`config.mk`:
```
export PLATFORM = asap7
export DESIGN_NAME = irq_nested_ctrl_flat
export DESIGN_NICKNAME = d
export VERILOG_FILES = /design/src/rtl/irq_nested_ctrl_if.sv /design/src/rtl/irq_nested_ctrl.sv /design/src/flat_wrapper.sv
export SDC_FILE = /design/constraint.sdc
export NUM_CORES = 1
export LEC_CHECK = 0
export ABC_AREA = 0
export CAP_MARGIN = 30
export CORE_ASPECT_RATIO = 0.6
export CORE_UTILIZATION = 66
export CORNER = TC
export DETAILED_ROUTE_END_ITERATION = 10
export DONT_BUFFER_PORTS = 1
export HOLD_SLACK_MARGIN = 5.0
export MAX_ROUTING_LAYER = M5
export PLACE_DENSITY = 0.85
export SYNTH_ARGS = -nofsm -noshare
export SYNTH_HDL_FRONTEND = slang
export SYNTH_SLANG_ARGS = --single-unit
```
`constraint.sdc`:
```
# times in ps, capacitances in fF
create_clock -name clk -period 425 [get_ports clk]
set_input_delay 21.25 -clock clk [delete_from_list [all_inputs] [get_ports clk]]
set_output_delay 21.25 -clock clk [all_outputs]
set_load 2 [all_outputs]
```
`src/rtl/irq_nested_ctrl_if.sv`:
```
// Bus between the nested interrupt controller and its environment:
// raw lines, per-line configuration, the core req/ack/eoi handshake and status.
interface irq_nested_ctrl_if #(
    parameter int N = 8
);
    localparam int IDW = $clog2(N);

    logic [N-1:0]   irq;
    logic [N-1:0]   edge_sel;
    logic [N-1:0]   mask;
    logic           irq_req;
    logic [IDW-1:0] irq_vec;
    logic           irq_ack;
    logic           eoi;
    logic [N-1:0]   pending;
    logic [N-1:0]   in_service;

    // Environment side: peripherals plus CPU core
    modport master (
        output irq, edge_sel, mask, irq_ack, eoi,
        input  irq_req, irq_vec, pending, in_service
    );

    // Controller side
    modport slave (
        input  irq, edge_sel, mask, irq_ack, eoi,
        output irq_req, irq_vec, pending, in_service
    );
endinterface

```
`src/rtl/irq_nested_ctrl.sv`:
```
// Vectored interrupt controller with edge/level latching, masking, fixed
// priority (highest index wins) and in-service tracking for nesting.
module irq_nested_ctrl #(
    parameter int N = 8
) (
    input  logic             clk,
    input  logic             rst,
    irq_nested_ctrl_if.slave bus
);
    localparam int IDW = $clog2(N);

    localparam logic [0:0] IDLE = 1'b0;
    localparam logic [0:0] REQ  = 1'b1;

    logic [0:0]     state;
    logic [N-1:0]   irq_q;
    logic [N-1:0]   pending_r;
    logic [N-1:0]   in_service_r;
    logic           irq_req_r;
    logic [IDW-1:0] irq_vec_r;

    logic [N-1:0]   above;
    logic [N-1:0]   eligible;
    logic [N-1:0]   eoi_clr;
    logic [N-1:0]   ack_set;
    logic [IDW-1:0] best;
    logic           any_elig;
    logic           vec_elig;
    logic           ack_ok;
    logic           seen;

    assign bus.irq_req    = irq_req_r;
    assign bus.irq_vec    = irq_vec_r;
    assign bus.pending    = pending_r;
    assign bus.in_service = in_service_r;

    // Priority ceiling, eligibility, best candidate, eoi target and ack target
    always_comb begin
        seen    = 1'b0;
        above   = '0;
        eoi_clr = '0;
        ack_set = '0;
        best    = '0;
        // above[i] is set when no in-service bit sits at index i or higher
        for (int unsigned j = 0; j < N; j++) begin
            seen          = seen | in_service_r[N-1-j];
            above[N-1-j]  = ~seen;
        end
        eligible = pending_r & ~bus.mask & ~in_service_r & above;
        ack_ok   = (state == REQ) && bus.irq_ack;
        for (int unsigned i = 0; i < N; i++) begin
            if (eligible[i]) begin
                best = IDW'(i);
            end
            if (in_service_r[i]) begin
                eoi_clr    = '0;
                eoi_clr[i] = bus.eoi;
            end
            ack_set[i] = ack_ok && (irq_vec_r == IDW'(i));
        end
        any_elig = |eligible;
        vec_elig = eligible[irq_vec_r];
    end

    // Line sampling, pending latch and in-service bookkeeping
    always_ff @(posedge clk) begin
        if (rst) begin
            irq_q        <= '0;
            pending_r    <= '0;
            in_service_r <= '0;
        end else begin
            irq_q        <= bus.irq;
            pending_r    <= (bus.edge_sel & ((bus.irq & ~irq_q) | (pending_r & ~ack_set)))
                          | (~bus.edge_sel & bus.irq);
            in_service_r <= (in_service_r & ~eoi_clr) | ack_set;
        end
    end

    // Request handshake FSM: latch the best vector, hold it until ack or withdraw
    always_ff @(posedge clk) begin
        if (rst) begin
            state     <= IDLE;
            irq_req_r <= 1'b0;
            irq_vec_r <= '0;
        end else begin
            case (state)
                IDLE: begin
                    if (any_elig) begin
                        state     <= REQ;
                        irq_req_r <= 1'b1;
                        irq_vec_r <= best;
                    end
                end
                REQ: begin
                    if (ack_ok || !vec_elig) begin
                        state     <= IDLE;
                        irq_req_r <= 1'b0;
                    end
                end
                default: begin
                    state     <= IDLE;
                    irq_req_r <= 1'b0;
                end
            endcase
        end
    end
endmodule
```
`src/flat_wrapper.sv`:
```
// flat-port wrapper written by rule: the top's interface ports become plain ports
module irq_nested_ctrl_flat 
#(
    parameter int N = 8
)
  (clk, rst, bus_irq, bus_edge_sel, bus_mask, bus_irq_ack, bus_eoi, bus_irq_req, bus_irq_vec, bus_pending, bus_in_service);
  irq_nested_ctrl_if #(.N(N)) bus_i ();
  input  logic clk;
  input  logic rst;
  input wire logic [$bits(bus_i.irq)-1:0] bus_irq;
  input wire logic [$bits(bus_i.edge_sel)-1:0] bus_edge_sel;
  input wire logic [$bits(bus_i.mask)-1:0] bus_mask;
  input wire logic [$bits(bus_i.irq_ack)-1:0] bus_irq_ack;
  input wire logic [$bits(bus_i.eoi)-1:0] bus_eoi;
  output wire logic [$bits(bus_i.irq_req)-1:0] bus_irq_req;
  output wire logic [$bits(bus_i.irq_vec)-1:0] bus_irq_vec;
  output wire logic [$bits(bus_i.pending)-1:0] bus_pending;
  output wire logic [$bits(bus_i.in_service)-1:0] bus_in_service;
  assign bus_i.irq = bus_irq;
  assign bus_i.edge_sel = bus_edge_sel;
  assign bus_i.mask = bus_mask;
  assign bus_i.irq_ack = bus_irq_ack;
  assign bus_i.eoi = bus_eoi;
  assign bus_irq_req = bus_i.irq_req;
  assign bus_irq_vec = bus_i.irq_vec;
  assign bus_pending = bus_i.pending;
  assign bus_in_service = bus_i.in_service;
  irq_nested_ctrl #(.N(N)) u_core (.clk(clk), .rst(rst), .bus(bus_i));
endmodule
```
# Yosys cells after proc, flatten, opt, wreduce, memory -nomap -nowiden

Index checks and enable logic that the tools add are counted.

$lt $le $gt $ge: 1
Bitwise operators: 33
Muxes and demuxes: 23
Reduce and logical (&&, ||, !) cells: 15
Eq/ne operators: 9

Operator list:

| cell                                                                          | count |
|---|---|
| 8-bit bitwise AND                                                             | 8 |
| 8-bit two-way mux                                                             | 7 |
| 8-bit inverter                                                                | 6 |
| 8-bit OR                                                                      | 3 |
| 3-bit two-way mux                                                             | 6 |
| 3-bit == test (second input constant)                                         | 4 |
| 1-bit logical AND                                                             | 9 |
| 1-bit inverter                                                                | 9 |
| 8-bit OR reduction                                                            | 1 |
| 1-bit two-way mux                                                             | 7 |
| 1-bit OR                                                                      | 7 |
| 3-bit by 2-bit == test with 1-bit output (second input constant)              | 2 |
| 3-bit by 4-bit less-than comparator with 1-bit output (second input constant) | 1 |
| 1-bit one-hot mux with 2 select lines                                         | 2 |
| 2-bit AND reduction                                                           | 2 |
| 1-bit binary-select mux with 3-bit select                                     | 1 |
| 3-bit by 1-bit == test with 1-bit output (second input constant)              | 1 |
| 3-bit zero test                                                               | 1 |
| 2-bit by 1-bit inequality test with 1-bit output (second input constant)      | 1 |
| 2-bit inequality test (second input constant)                                 | 1 |
| 1-bit zero test                                                               | 1 |
| 1-bit logical OR                                                              | 1 |

Logic and storage cells: 87
Flip-flop bits (word level): 29
Input bits: 28

# Longest topological paths before layout

Gate-level depths: netlist of run 1.

Word-level depth: 16
Depth in mapped cells: 7
Mapped depth without buffers: 6

# Least setup slack after synthesis of run 1

No wires, ideal clock.

Path type: register to register
Start: register u_core.in_service_r[7], in the netlist u_core.bus.in_service[7]
End: register u_core.state
Setup slack: 124.4 ps
Setup time: 20.5 ps
Cell stages (with the launch flop): 8
Arrival: 280.1 ps
Period minus slack after synthesis: 300.6 ps
Cell sequence: DFFHQNx1 -> BUFx6f -> AND4x2 -> AND4x2 -> AND4x1 -> NOR3x1 -> OR5x1 -> OAI22x1

Longest elaborated chain between the ends: 15
Elaborated cells on any way between the ends: 26
Classes of those cells: mux (5); bitwise (18); reduce/logical (3)

RTL lines:

| what                                      | RTL line               | source |
|---|---|---|
| start, declared                           | irq_nested_ctrl.sv:18  | `logic [N-1:0] in_service_r;` |
| start signal, assigned                    | irq_nested_ctrl.sv:75  | `in_service_r <= (in_service_r & ~eoi_clr) \| ack_set;` |
| 1-bit OR (7 in series)                    | irq_nested_ctrl.sv:46  | `seen = seen \| in_service_r[N-1-j];` |
| 1-bit inverter                            | irq_nested_ctrl.sv:47  | `above[N-1-j] = ~seen;` |
| 8-bit bitwise AND *                       | irq_nested_ctrl.sv:49  | `eligible = pending_r & ~bus.mask & ~in_service_r & above;` |
| 1-bit binary-select mux with 3-bit select | irq_nested_ctrl.sv:62  | `vec_elig = eligible[irq_vec_r];` |
| 1-bit two-way mux (not written as such)   | irq_nested_ctrl.sv:62  |  |
| 1-bit zero test                           | irq_nested_ctrl.sv:95  | `if (ack_ok \|\| !vec_elig) begin` |
| 1-bit logical OR                          | irq_nested_ctrl.sv:95  |  |
| 1-bit two-way mux                         | irq_nested_ctrl.sv:95  |  |
| 1-bit one-hot mux with 2 select lines *   | irq_nested_ctrl.sv:86  | `case (state)` |
| end signal, assigned                      | irq_nested_ctrl.sv:89  | `state <= REQ;` |
| end signal, assigned                      | irq_nested_ctrl.sv:96  | `state <= IDLE;` |
| end signal, assigned                      | irq_nested_ctrl.sv:101 | `state <= IDLE;` |
| end, declared                             | irq_nested_ctrl.sv:15  | `logic [0:0] state;` |

Every way passes the cells marked *; elsewhere a longest branch is shown, timed or not. The select of a mux whose other input is x is not followed.
A chain may end at the register's enable or synchronous reset.

# Worst setup path in the final report of run 1

Same ends and word-level chain as after synthesis.

==> results.cfg, run 1 <==
[run_status]
status = complete, no violations

[route]
dr_wl_m3_um = 205
ant_nets = 0
m4WireLength_um = 61
routedWlPerCell_um = 1.792
dr.first_iter.drc_count = 56
viasPerCell = 6.788
drc_errors = 0
drt_wl_total_um = 466
m2_length_um = 169
vias = 1765
dr.pass1.iters = 4

[cells_and_area]
seq_area_sq_um = 8.456
final_cell_mix = BUFx2, INVx1, DFFHQNx1
multi_input_area_sq_um = 10.70
antenna_cells = 0
final_common_cell = BUFx2
final_layout_size_suffix_gt1_share_pct = 38.60
area_growth_pct = 20.67
fill_cells = 134
fin_nets = 255

[timing]
rsz0062_at_grt = false
slew_violations = 0
tightestPinTransition_ps = 136.0
setup_viol = 0
maxSlewHeadroom_pct = 57.50
timing.fmax_mhz = 2902
post-route-min-period_ps = 344.6
finalCritPeriodShare_pct = 81.08
skew_ps = 4.000
setup_tns_ps = 0
hold_violations = 0

[placed_design]
place.gp.congestion = 0.5784
io_buffers = 0
dp_hpwl_um = 332.8

[global_routing]
grt_pass1_vias = 1689
grt_max_degree = 21
grt_usage_pct = 12.80
overflow = 0
grt_first_pass_wirelength_um = 754

[setup_path]
crit_required_ps = 463
crit_fanout = 10
crit_path_start_kind = flop
arrival_ps = 383
crit_type = flop to flop
worst_setup_path_end_kind = flop

[clock_network]
clk_latency_ps = 50
cts-root-buf = BUFx2
cts_buffers = 5
clockBufferDepth = 2
clk_pin_slew_ps = 28
post_cts_resized = 0
cts_tree = built
postCtsSetupBuffers = 0
holdBufCountCts = 40
cts_sinks = 29
htree_levels = 2

[synthesis]
synth_area_sq_um = 21.37
ys_ff_latch = 29
synth-warning-count = 1
ys_types = 27
synthCells = 181
synth_fp_nets = 209
synth_sequential_area_ratio_pct = 39.56
avgSynthCellArea_sq_um = 0.1181

[power_and_ir_drop]
power_density_nw_per_um2 = 7700
power.total_uw = 198.6
p_leak_nw = 22.56
ir_drop_uv = 2056

[floorplan]
initial_utilization_pct = 67.87
dieHeight_um = 6.408
die-area_sq_um = 59.89
rows = 16
die_w_um = 9.346
core_sq_um = 31.49
pin_count = 48

[hold_path]
hp-class = input port to flop

[job]
drv_cap = 0
-- sequential cells by signal, summed over array words and instances (netlist names) --
register / count
u_core.bus.in_service: 8
u_core.bus.irq_req: 1
u_core.bus.pending: 8
u_core.state: 1
u_core.bus.irq_vec: 3
u_core.irq_q: 8
-- cell usage after synthesis --
| master | instances | share of area [%] |
|---|---|---|
| BUFx3 | 1 | 0.41 |
| AO221x1 | 2 | 1.4 |
| AO22x1 | 1 | 0.61 |
| OAI22x1 | 1 | 0.68 |
| OAI21x1 | 2 | 1.1 |
| AOI21x1 | 4 | 2.2 |
| NOR2x1 | 10 | 4.1 |
| BUFx2 | 4 | 1.4 |
| AND5x1 | 2 | 1.1 |
| NAND2x1 | 6 | 2.5 |
| OR4x1 | 2 | 0.95 |
| AND4x1 | 3 | 1.4 |
| AND3x1 | 12 | 4.9 |
| AO21x1 | 18 | 7.4 |
| BUFx6f | 2 | 1.4 |
| OA21x2 | 13 | 6.2 |
| INVx2 | 1 | 0.27 |
| OA211x2 | 1 | 0.55 |
| OR5x1 | 1 | 0.55 |
| AND2x2 | 10 | 4.1 |
| AO32x1 | 4 | 2.2 |
| INVx1 | 34 | 7.0 |
| OR2x2 | 5 | 2.0 |
| AND4x2 | 4 | 2.2 |
| DFFHQNx1 | 29 | 40 |
| NOR3x1 | 1 | 0.75 |
| OR3x1 | 8 | 3.3 |
-- per-layer routing --
metal  part of all wire [%]  vias to the layer above  global-route usage, %
M7                        0                        -                      -
M6                        0                        0                      -
M5                      6.4                        0                  4.167
M4                       13                       32                  4.481
M3                       44                      135                  18.46
M2                       36                      897                  21.12
M1                        -                      701                      -
-- per-stage QoR --
step / util [%] / cell area (sq um) / hold slack [ps] / worst slack [ps] / cells
5_1_grt: 81.90 / 25.79 / 5.184 / 74.54 / 260
3_3_place_gp: 68.70 / 21.64 / 18.19 / 111.6 / 206
3_5_place_dp: 68.70 / 21.64 / 18.36 / 104.7 / 206
6_report: 81.90 / 25.79 / 5.594 / 80.42 / 260
2_1_floorplan: - / 21.37 / 29.50 / 124.4 / 181
4_1_cts: 80.51 / 25.35 / 5.023 / 85.51 / 254
-- power breakdown --
group | internal, mW | switching (mW) | total (mW) | leakage, nW
Clock | 0.0302 | 0.0281 | 0.0584 | 0.921
Sequential | 0.0878 | 0.00815 | 0.0960 | 6.54
Combinational | 0.0217 | 0.0225 | 0.0442 | 15.1
Total | 0.140 | 0.0588 | 0.199 | 22.6
-- worst max-delay path: stages (launching register included) --
cell      delay, ps
DFFHQNx1         82
AND4x2           57
AND4x2           46
AND4x1           37
NOR3x1           17
OR5x1            52
OAI22x1          17
BUFx2            23
-- final timing paths --
| check | startpoint | to | cells after the start | slack (ps) |
|---|---|---|---|---|
| setup / recovery | u_core.bus.in_service[7]$_SDFF_PP0_ | u_core.state$_SDFF_PP0_ | 7 | 80 |
| hold reg to reg | u_core.bus.irq_req$_SDFFE_PP0P_ | u_core.bus.irq_req$_SDFFE_PP0P_ | 1 | 51 |
| setup reg to reg | u_core.bus.in_service[7]$_SDFF_PP0_ | u_core.state$_SDFF_PP0_ | 7 | 80 |
| hold / removal | bus_edge_sel[5] | u_core.bus.pending[5]$_SDFF_PP0_ | 3 | 6 |
-- area by class of cell --
type / count / share of cell area [%]
inverters: 35 / 5.992
well taps: 32 / 3.618
flip-flops and latches: 29 / 32.79
multi-input cells: 110 / 41.49
clock buffers: 8 / 3.109
repair buffers: 46 / 13.00
-- kinds of logic (layout without fill, tap and decap cells) --
| group | Yosys count | in the layout | share of synthesized area [%] |
|---|---|---|---|
| and+or+nand+nor | 64 | 64 | 27.83 |
| DFF | 29 | 29 | 39.56 |
| buffers and inverters | 42 | 89 | 10.37 |
| AOI/OAI and AO/OA | 46 | 46 | 22.24 |
Power figures use the tool's default switching activity.
==> run 2, diff against run 1 <==
- ABC_AREA: 0 -> 1
- CORE_UTILIZATION: 66 -> 56
- PLACE_DENSITY: 0.85 -> 0.77
- clock period: 425 -> 280 ps (I/O delays scaled with it)
==> run 2 against run 1 <==
Effect of this change:
- synthesized cell count rose by 4.4%
- first-iteration DRC count fell by 70%
- area after synthesis rose by 8.2%
- sequential share of layout area fell by 5.5 points
- non-clock buffer count rose by 34
- register-to-register slack got worse by 80 ps
- clock skew fell by 0.43 ps
- die area rose by 20%
- final cell count rose by 19%
- highest routed layer unchanged
==> results.cfg, run 2 <==
[synthesis]
synthCells = 189
ys_ff_latch = 29
synth_sequential_area_ratio_pct = 36.57
synth_top_cell_by_area = DFFHQNx1
synthTopCellsByCount = INVx1, DFFHQNx1, AND2x2
synth_ff_type = DFFHQNx1
synth_fp_nets = 217
ys_types = 25
synth_top_area_share_pct = 36.57
synth-warning-count = 1
synth_area_leaders = DFFHQNx1, AOI21x1, AND2x2
avgSynthCellArea_sq_um = 0.1223
synth_area_sq_um = 23.12
synthMostInstantiatedCell = INVx1
async_flop_share_pct = 0

[setup_path]
arrival_ps = 325
crit_path_start_kind = flop
crit_path_cell_trace = NAND2x2 > NOR3x2 > BUFx6f > NAND3x1 > OAI21x1 > NOR2x1 > AOI21x1 > BUFx6f > OAI21x1 > NOR2x1
cpMaxStageDelayCell = DFFHQNx1
critPathTopFamily = simple AND/OR/NAND/NOR gates
crit_path_max_incr_delay_ps = 66
worst_setup_path_end_kind = flop
rrSetupSlack_ps = 0.7
crit_type = flop to flop
crit_fanout = 5
crit_required_ps = 326
crit_buf_inv = 2

[placed_design]
place.gp.congestion = 0.5694
dp_hpwl_um = 384.3
io_buffers = 0
place_inst = 237

[timing]
post-route-min-period_ps = 279.3
finalCritPeriodShare_pct = 99.75
rsz0062_at_grt = true
maxSlewHeadroom_pct = 71.85
tightestPinTransition_ps = 90.07
timing.fmax_mhz = 3581
skew_ps = 3.572
hold_violations = 0
setup_viol = 0
slew_violations = 0

[cells_and_area]
area_growth_pct = 33.92
fill_cells = 165
final_cell_mix = BUFx2, INVx1, DFFHQNx1
final_common_cell = BUFx2
fin_nets = 300
instances_no_fill = 309
antenna_cells = 0
final_layout_size_suffix_gt1_share_pct = 45.79

[power_and_ir_drop]
power.total_uw = 316.3
power_frac_seq_pct = 45.0
ir_drop_uv = 3069
p_clk_share_pct = 22.0
combPwrFrac_pct = 33.0
power_density_nw_per_um2 = 10210
swShare_pct = 33.15
p_int_uw = 211.4
p_leak_nw = 29.38
p_sw_uw = 104.8

[global_routing]
globalRoutem3Util_pct = 19.32
grt_pass1_vias = 1923
gr-usage-m2_pct = 21.20
grt_usage_pct = 12.85
overflow = 0
grt_first_pass_wirelength_um = 896
grt_max_degree = 14
busiest_layer = M2
m4_usage_pct = 3.876

[route]
dr.first_iter.drc_count = 17
vias = 1876
dr.pass1.iters = 4
routedWlPerCell_um = 1.816
ant_nets = 0
drc_errors = 0
drt_wl_total_um = 561
viasPerCell = 6.071

[hold_path]
hp-class = input port to flop

[clock_network]
clockBufferDepth = 2
cts_sinks = 29
htree_levels = 2
cts_tree = built
cts_buffers = 5
clk_latency_ps = 49
cts-root-buf = BUFx2
clk_pin_slew_ps = 28

[floorplan]
pin_count = 48
die_w_um = 10.30
initial_utilization_pct = 57.59
rows = 18
die-area_sq_um = 71.83
dieHeight_um = 6.977
core_sq_um = 40.15

[run_status]
status = complete, no violations

[job]
drv_cap = 0
==> run 2: cell types whose count changed after synthesis, sizes merged, moves of 4 or more <==
cell   delta
OR2       -4
AND2     +13
NAND2    +13
AOI21    +14
NOR2      +5
AND4      -7
OA21     -10
OAI21     +8
AO32      +4
NAND3     +6
AO21     -14
AND3     -11
==> run 2: cells by family after synthesis <==
kind of cell           count (synthesis)  share of synthesized area, %
AOI/OAI and AO/OA                     44                         21.75
buffers and inverters                 42                         9.269
DFF                                   29                         36.57
and+or+nand+nor                       74                         32.41
==> run 2: final cells by class <==
cell class	count	area (sq um)	area share, %
Multi-Input combinational cell	118	12.52	40.44
Inverter	38	1.852	5.979
Clock buffer	8	0.5832	1.883
Sequential cell	29	8.456	27.31
Timing Repair Buffer	80	6.503	21.00
Tap cell	36	1.050	3.390
==> run 2: tightest hold or removal path: stages <==
cell and delay [ps]:
BUFx2 15, NAND2x1 8, BUFx2 17, AO32x1 18
==> run 2: power groups by stage <==
stage          sequential (mW)  combinational [mW]  clock, mW
6_report                 0.142               0.104     0.0695
5_1_grt                  0.143               0.109     0.0738
4_1_cts                  0.142              0.0976     0.0697
3_5_place_dp             0.147              0.0783          0
3_3_place_gp             0.147              0.0771          0
2_1_floorplan            0.145              0.0693          0
==> run 2: timing repair <==
item | in CTS | in global routing
setup buffers | 3 | 7
setup endpoints to repair | 3 | 5
pin swaps | 3 | 6
endpoints found under the hold margin | 28 | 0
resized for setup | 0 | 3
hold buffers | 55 | 0
==> run 2: layer usage <==
layer / vias up / wire (um)
M1: 765 / -
M2: 947 / 205
M3: 133 / 264
M4: 31 / 64
M5: 0 / 26
M6: 0 / 0
M7: - / 0
==> run 2: final timing paths <==
check	from	to	cells past startpoint
worst max-delay path	u_core.bus.in_service[7]$_SDFF_PP0_	u_core.bus.irq_req$_SDFFE_PP0P_	10
worst min register to register	u_core.state$_SDFF_PP0_	u_core.bus.irq_req$_SDFFE_PP0P_	2
worst min-delay path	bus_edge_sel[0]	u_core.bus.pending[0]$_SDFF_PP0_	4
worst max register to register	u_core.bus.in_service[7]$_SDFF_PP0_	u_core.bus.irq_req$_SDFFE_PP0P_	10
==> run 2: per-stage QoR <==
| stage | hold WS [ps] | area [sq um] | TNS [ps] | util, % | setup WS, ps |
|---|---|---|---|---|---|
| after floorplan | 21.80 | 23.12 | -1.180 | - | -1.180 |
| after global placement | 10.03 | 25.28 | 0 | 62.96 | 3.562 |
| after detailed placement | 10.39 | 25.28 | -6.069 | 62.96 | -5.744 |
| after CTS | 5.033 | 30.25 | 0 | 75.35 | 2.915 |
| after global routing | 5.190 | 30.97 | -33.70 | 77.12 | -7.862 |
| final | 6.035 | 30.97 | 0 | 77.12 | 0.7111 |
==> run 3, diff against run 2 <==
==> constraint.sdc (replaced) <==
# times in ps, capacitances in fF
create_clock -name clk -period 280 [get_ports clk]
set_input_delay 56 -clock clk [delete_from_list [all_inputs] [get_ports clk]]
set_output_delay 56 -clock clk [all_outputs]
set_load 2 [all_outputs]
==> run 3 against run 2 <==
Effect of this change:
- combinational power decreased by 13%
- worst setup slack improved by 3.9 ps
- sequential power about the same
- clock-buffer cell count decreased by 1
- flip-flop and latch count unchanged
- core utilization decreased by 7.6 points
- sequential share of layout area increased by 3.0 points
- fmax increased by 1.4%
- final cell count decreased by 16%
- die area unchanged
- non-clock buffer count decreased by 49
- via count decreased by 8.7%
- largest cell class unchanged
- highest routed layer unchanged
==> results.cfg, run 3 (synthesized netlist as in run 2, its figures left out) <==
[cells_and_area]
final_cell_mix = INVx1, DFFHQNx1, AND2x2
postLayoutCoreUtil_pct = 69.57
final_common_cell = INVx1
instances_no_fill = 260
area_growth_pct = 20.81
antenna_cells = 0
fin_nets = 251
seq_area_sq_um = 8.456
fill_cells = 206
multi_input_area_sq_um = 12.85
final_layout_size_suffix_gt1_share_pct = 35.27

[timing]
worst_slack_ps = 4.568
hold_violations = 0
worst_hold_slack_ps = 8.112
slew_violations = 0
finalCritPeriodShare_pct = 98.37
tightestPinTransition_ps = 114.3
rsz0062_at_grt = true
post-route-min-period_ps = 275.4
skew_ps = 4.638
maxSlewHeadroom_pct = 64.28
setup_viol = 0
timing.fmax_mhz = 3631
setup_tns_ps = 0

[floorplan]
initial_utilization_pct = 57.59
die_w_um = 10.30
die-area_sq_um = 71.83
dieHeight_um = 6.977
pin_count = 48
core_sq_um = 40.15
rows = 18

[route]
drc_errors = 0
dr.pass1.iters = 4
ant_nets = 0
vias = 1712
dr.first_iter.drc_count = 14
routedWlPerCell_um = 1.931
drt_wl_total_um = 502
viasPerCell = 6.585

[clock_network]
htree_levels = 2
clk_latency_ps = 53
cts_tree = built
cts_sinks = 29
clockBufferDepth = 2
cts_buffers = 5
clk_pin_slew_ps = 33
cts-root-buf = BUFx2

[setup_path]
crit_path_cell_trace = BUFx3 > INVx2 > NOR2x1 > NAND2x1 > AND2x2 > NAND2x2 > AOI21x1 > AOI21x1 > BUFx6f > OAI21x1 > AOI21x1
crit_path_start_kind = flop
cpMaxStageDelayCell = DFFHQNx1
crit_fanout = 5
worst_setup_path_end_kind = flop
crit_path_max_incr_delay_ps = 67
arrival_ps = 315
crit_required_ps = 320
cp_common_cell = AOI21x1
crit_type = flop to flop

[global_routing]
overflow = 0
grt_usage_pct = 11.46
grt_first_pass_wirelength_um = 784
grt_pass1_vias = 1660
grt_max_degree = 18

[power_and_ir_drop]
ir_drop_uv = 4014
combPwrFrac_pct = 26.4
swShare_pct = 31.65
power_density_nw_per_um2 = 12240
p_sw_uw = 108.2
power_frac_seq_pct = 41.7
p_leak_nw = 25.53
p_clk_share_pct = 31.9
p_int_uw = 233.6

[run_status]
status = complete, no violations

[placed_design]
place.gp.congestion = 0.6238
place_inst = 234
dp_hpwl_um = 383.7
io_buffers = 0
dp_slack_ps = -10.29

[hold_path]
hp-class = input port to flop

[job]
drv_cap = 0
## run 3: changes by cell type in the layout (fill, tap and decap cells not counted)
cell / previous run / this run
NAND3x1: 5 / 3
NAND2x1: 18 / 17
NAND2x2: 1 / 2
BUFx2: 62 / 15
BUFx24: 0 / 1
BUFx4f: 0 / 1
INVx3: 1 / 2
NAND3x2: 1 / 3
BUFx3: 21 / 18
BUFx6f: 5 / 3
## run 3: what timing repair did
item,in CTS,in global routing
endpoints found under the setup margin,3,3
setup buffers,3,5
hold endpoints to repair,15,1
resized for setup,2,3
hold buffers,9,1
pin swaps,3,6
## run 3: worst paths after layout
kind	from	to	slack, ps	cells past startpoint
worst max-delay path	u_core.bus.in_service[7]$_SDFF_PP0_	u_core.bus.irq_vec[2]$_SDFFE_PP0P_	5	11
worst min-delay path	rst	u_core.state$_SDFF_PP0_	8	2
worst max register to register	u_core.bus.in_service[7]$_SDFF_PP0_	u_core.bus.irq_vec[2]$_SDFFE_PP0P_	5	11
worst min register to register	u_core.bus.in_service[0]$_SDFF_PP0_	u_core.bus.in_service[0]$_SDFF_PP0_	67	2
## run 3: through the flow
step                total power [mW]  area (sq um)
global placement              0.2235         25.02
detailed placement            0.2249         25.02
finish                        0.3419         27.94
global route                  0.3503         27.94
CTS                           0.3364         27.18
floorplan                     0.2141         23.12
## run 3: per-layer routing
layer	routed length, um	track usage, %
M7	0	-
M6	0	-
M3	223	16.75
M2	195	19.20
M4	55	3.599
M5	28	3.537
## run 3: layout make-up
| class | instances | share of cell area (%) |
|---|---|---|
| Clock buffer | 7 | 3.288 |
| Clock inverter | 1 | 0.2610 |
| Inverter | 38 | 6.628 |
| Multi-Input combinational cell | 118 | 45.98 |
| Sequential cell | 29 | 30.27 |
| Tap cell | 36 | 3.758 |
| Timing Repair Buffer | 31 | 9.812 |
## run 3: power by group through the flow
stage | registers (mW) | clock network, mW | logic, mW
6_report | 0.142 | 0.109 | 0.0903
5_1_grt | 0.143 | 0.113 | 0.0941
4_1_cts | 0.142 | 0.110 | 0.0846
3_5_place_dp | 0.147 | 0 | 0.0776
3_3_place_gp | 0.147 | 0 | 0.0763
2_1_floorplan | 0.145 | 0 | 0.0693
## run 3: worst max-delay path, delay by kind of cell (launching register included)
kind	cells	cell delay, ps
AO/OA/AOI/OAI	4	65
buffers and inverters	3	65
flip-flops	1	67
AND/OR/NAND/NOR	4	64
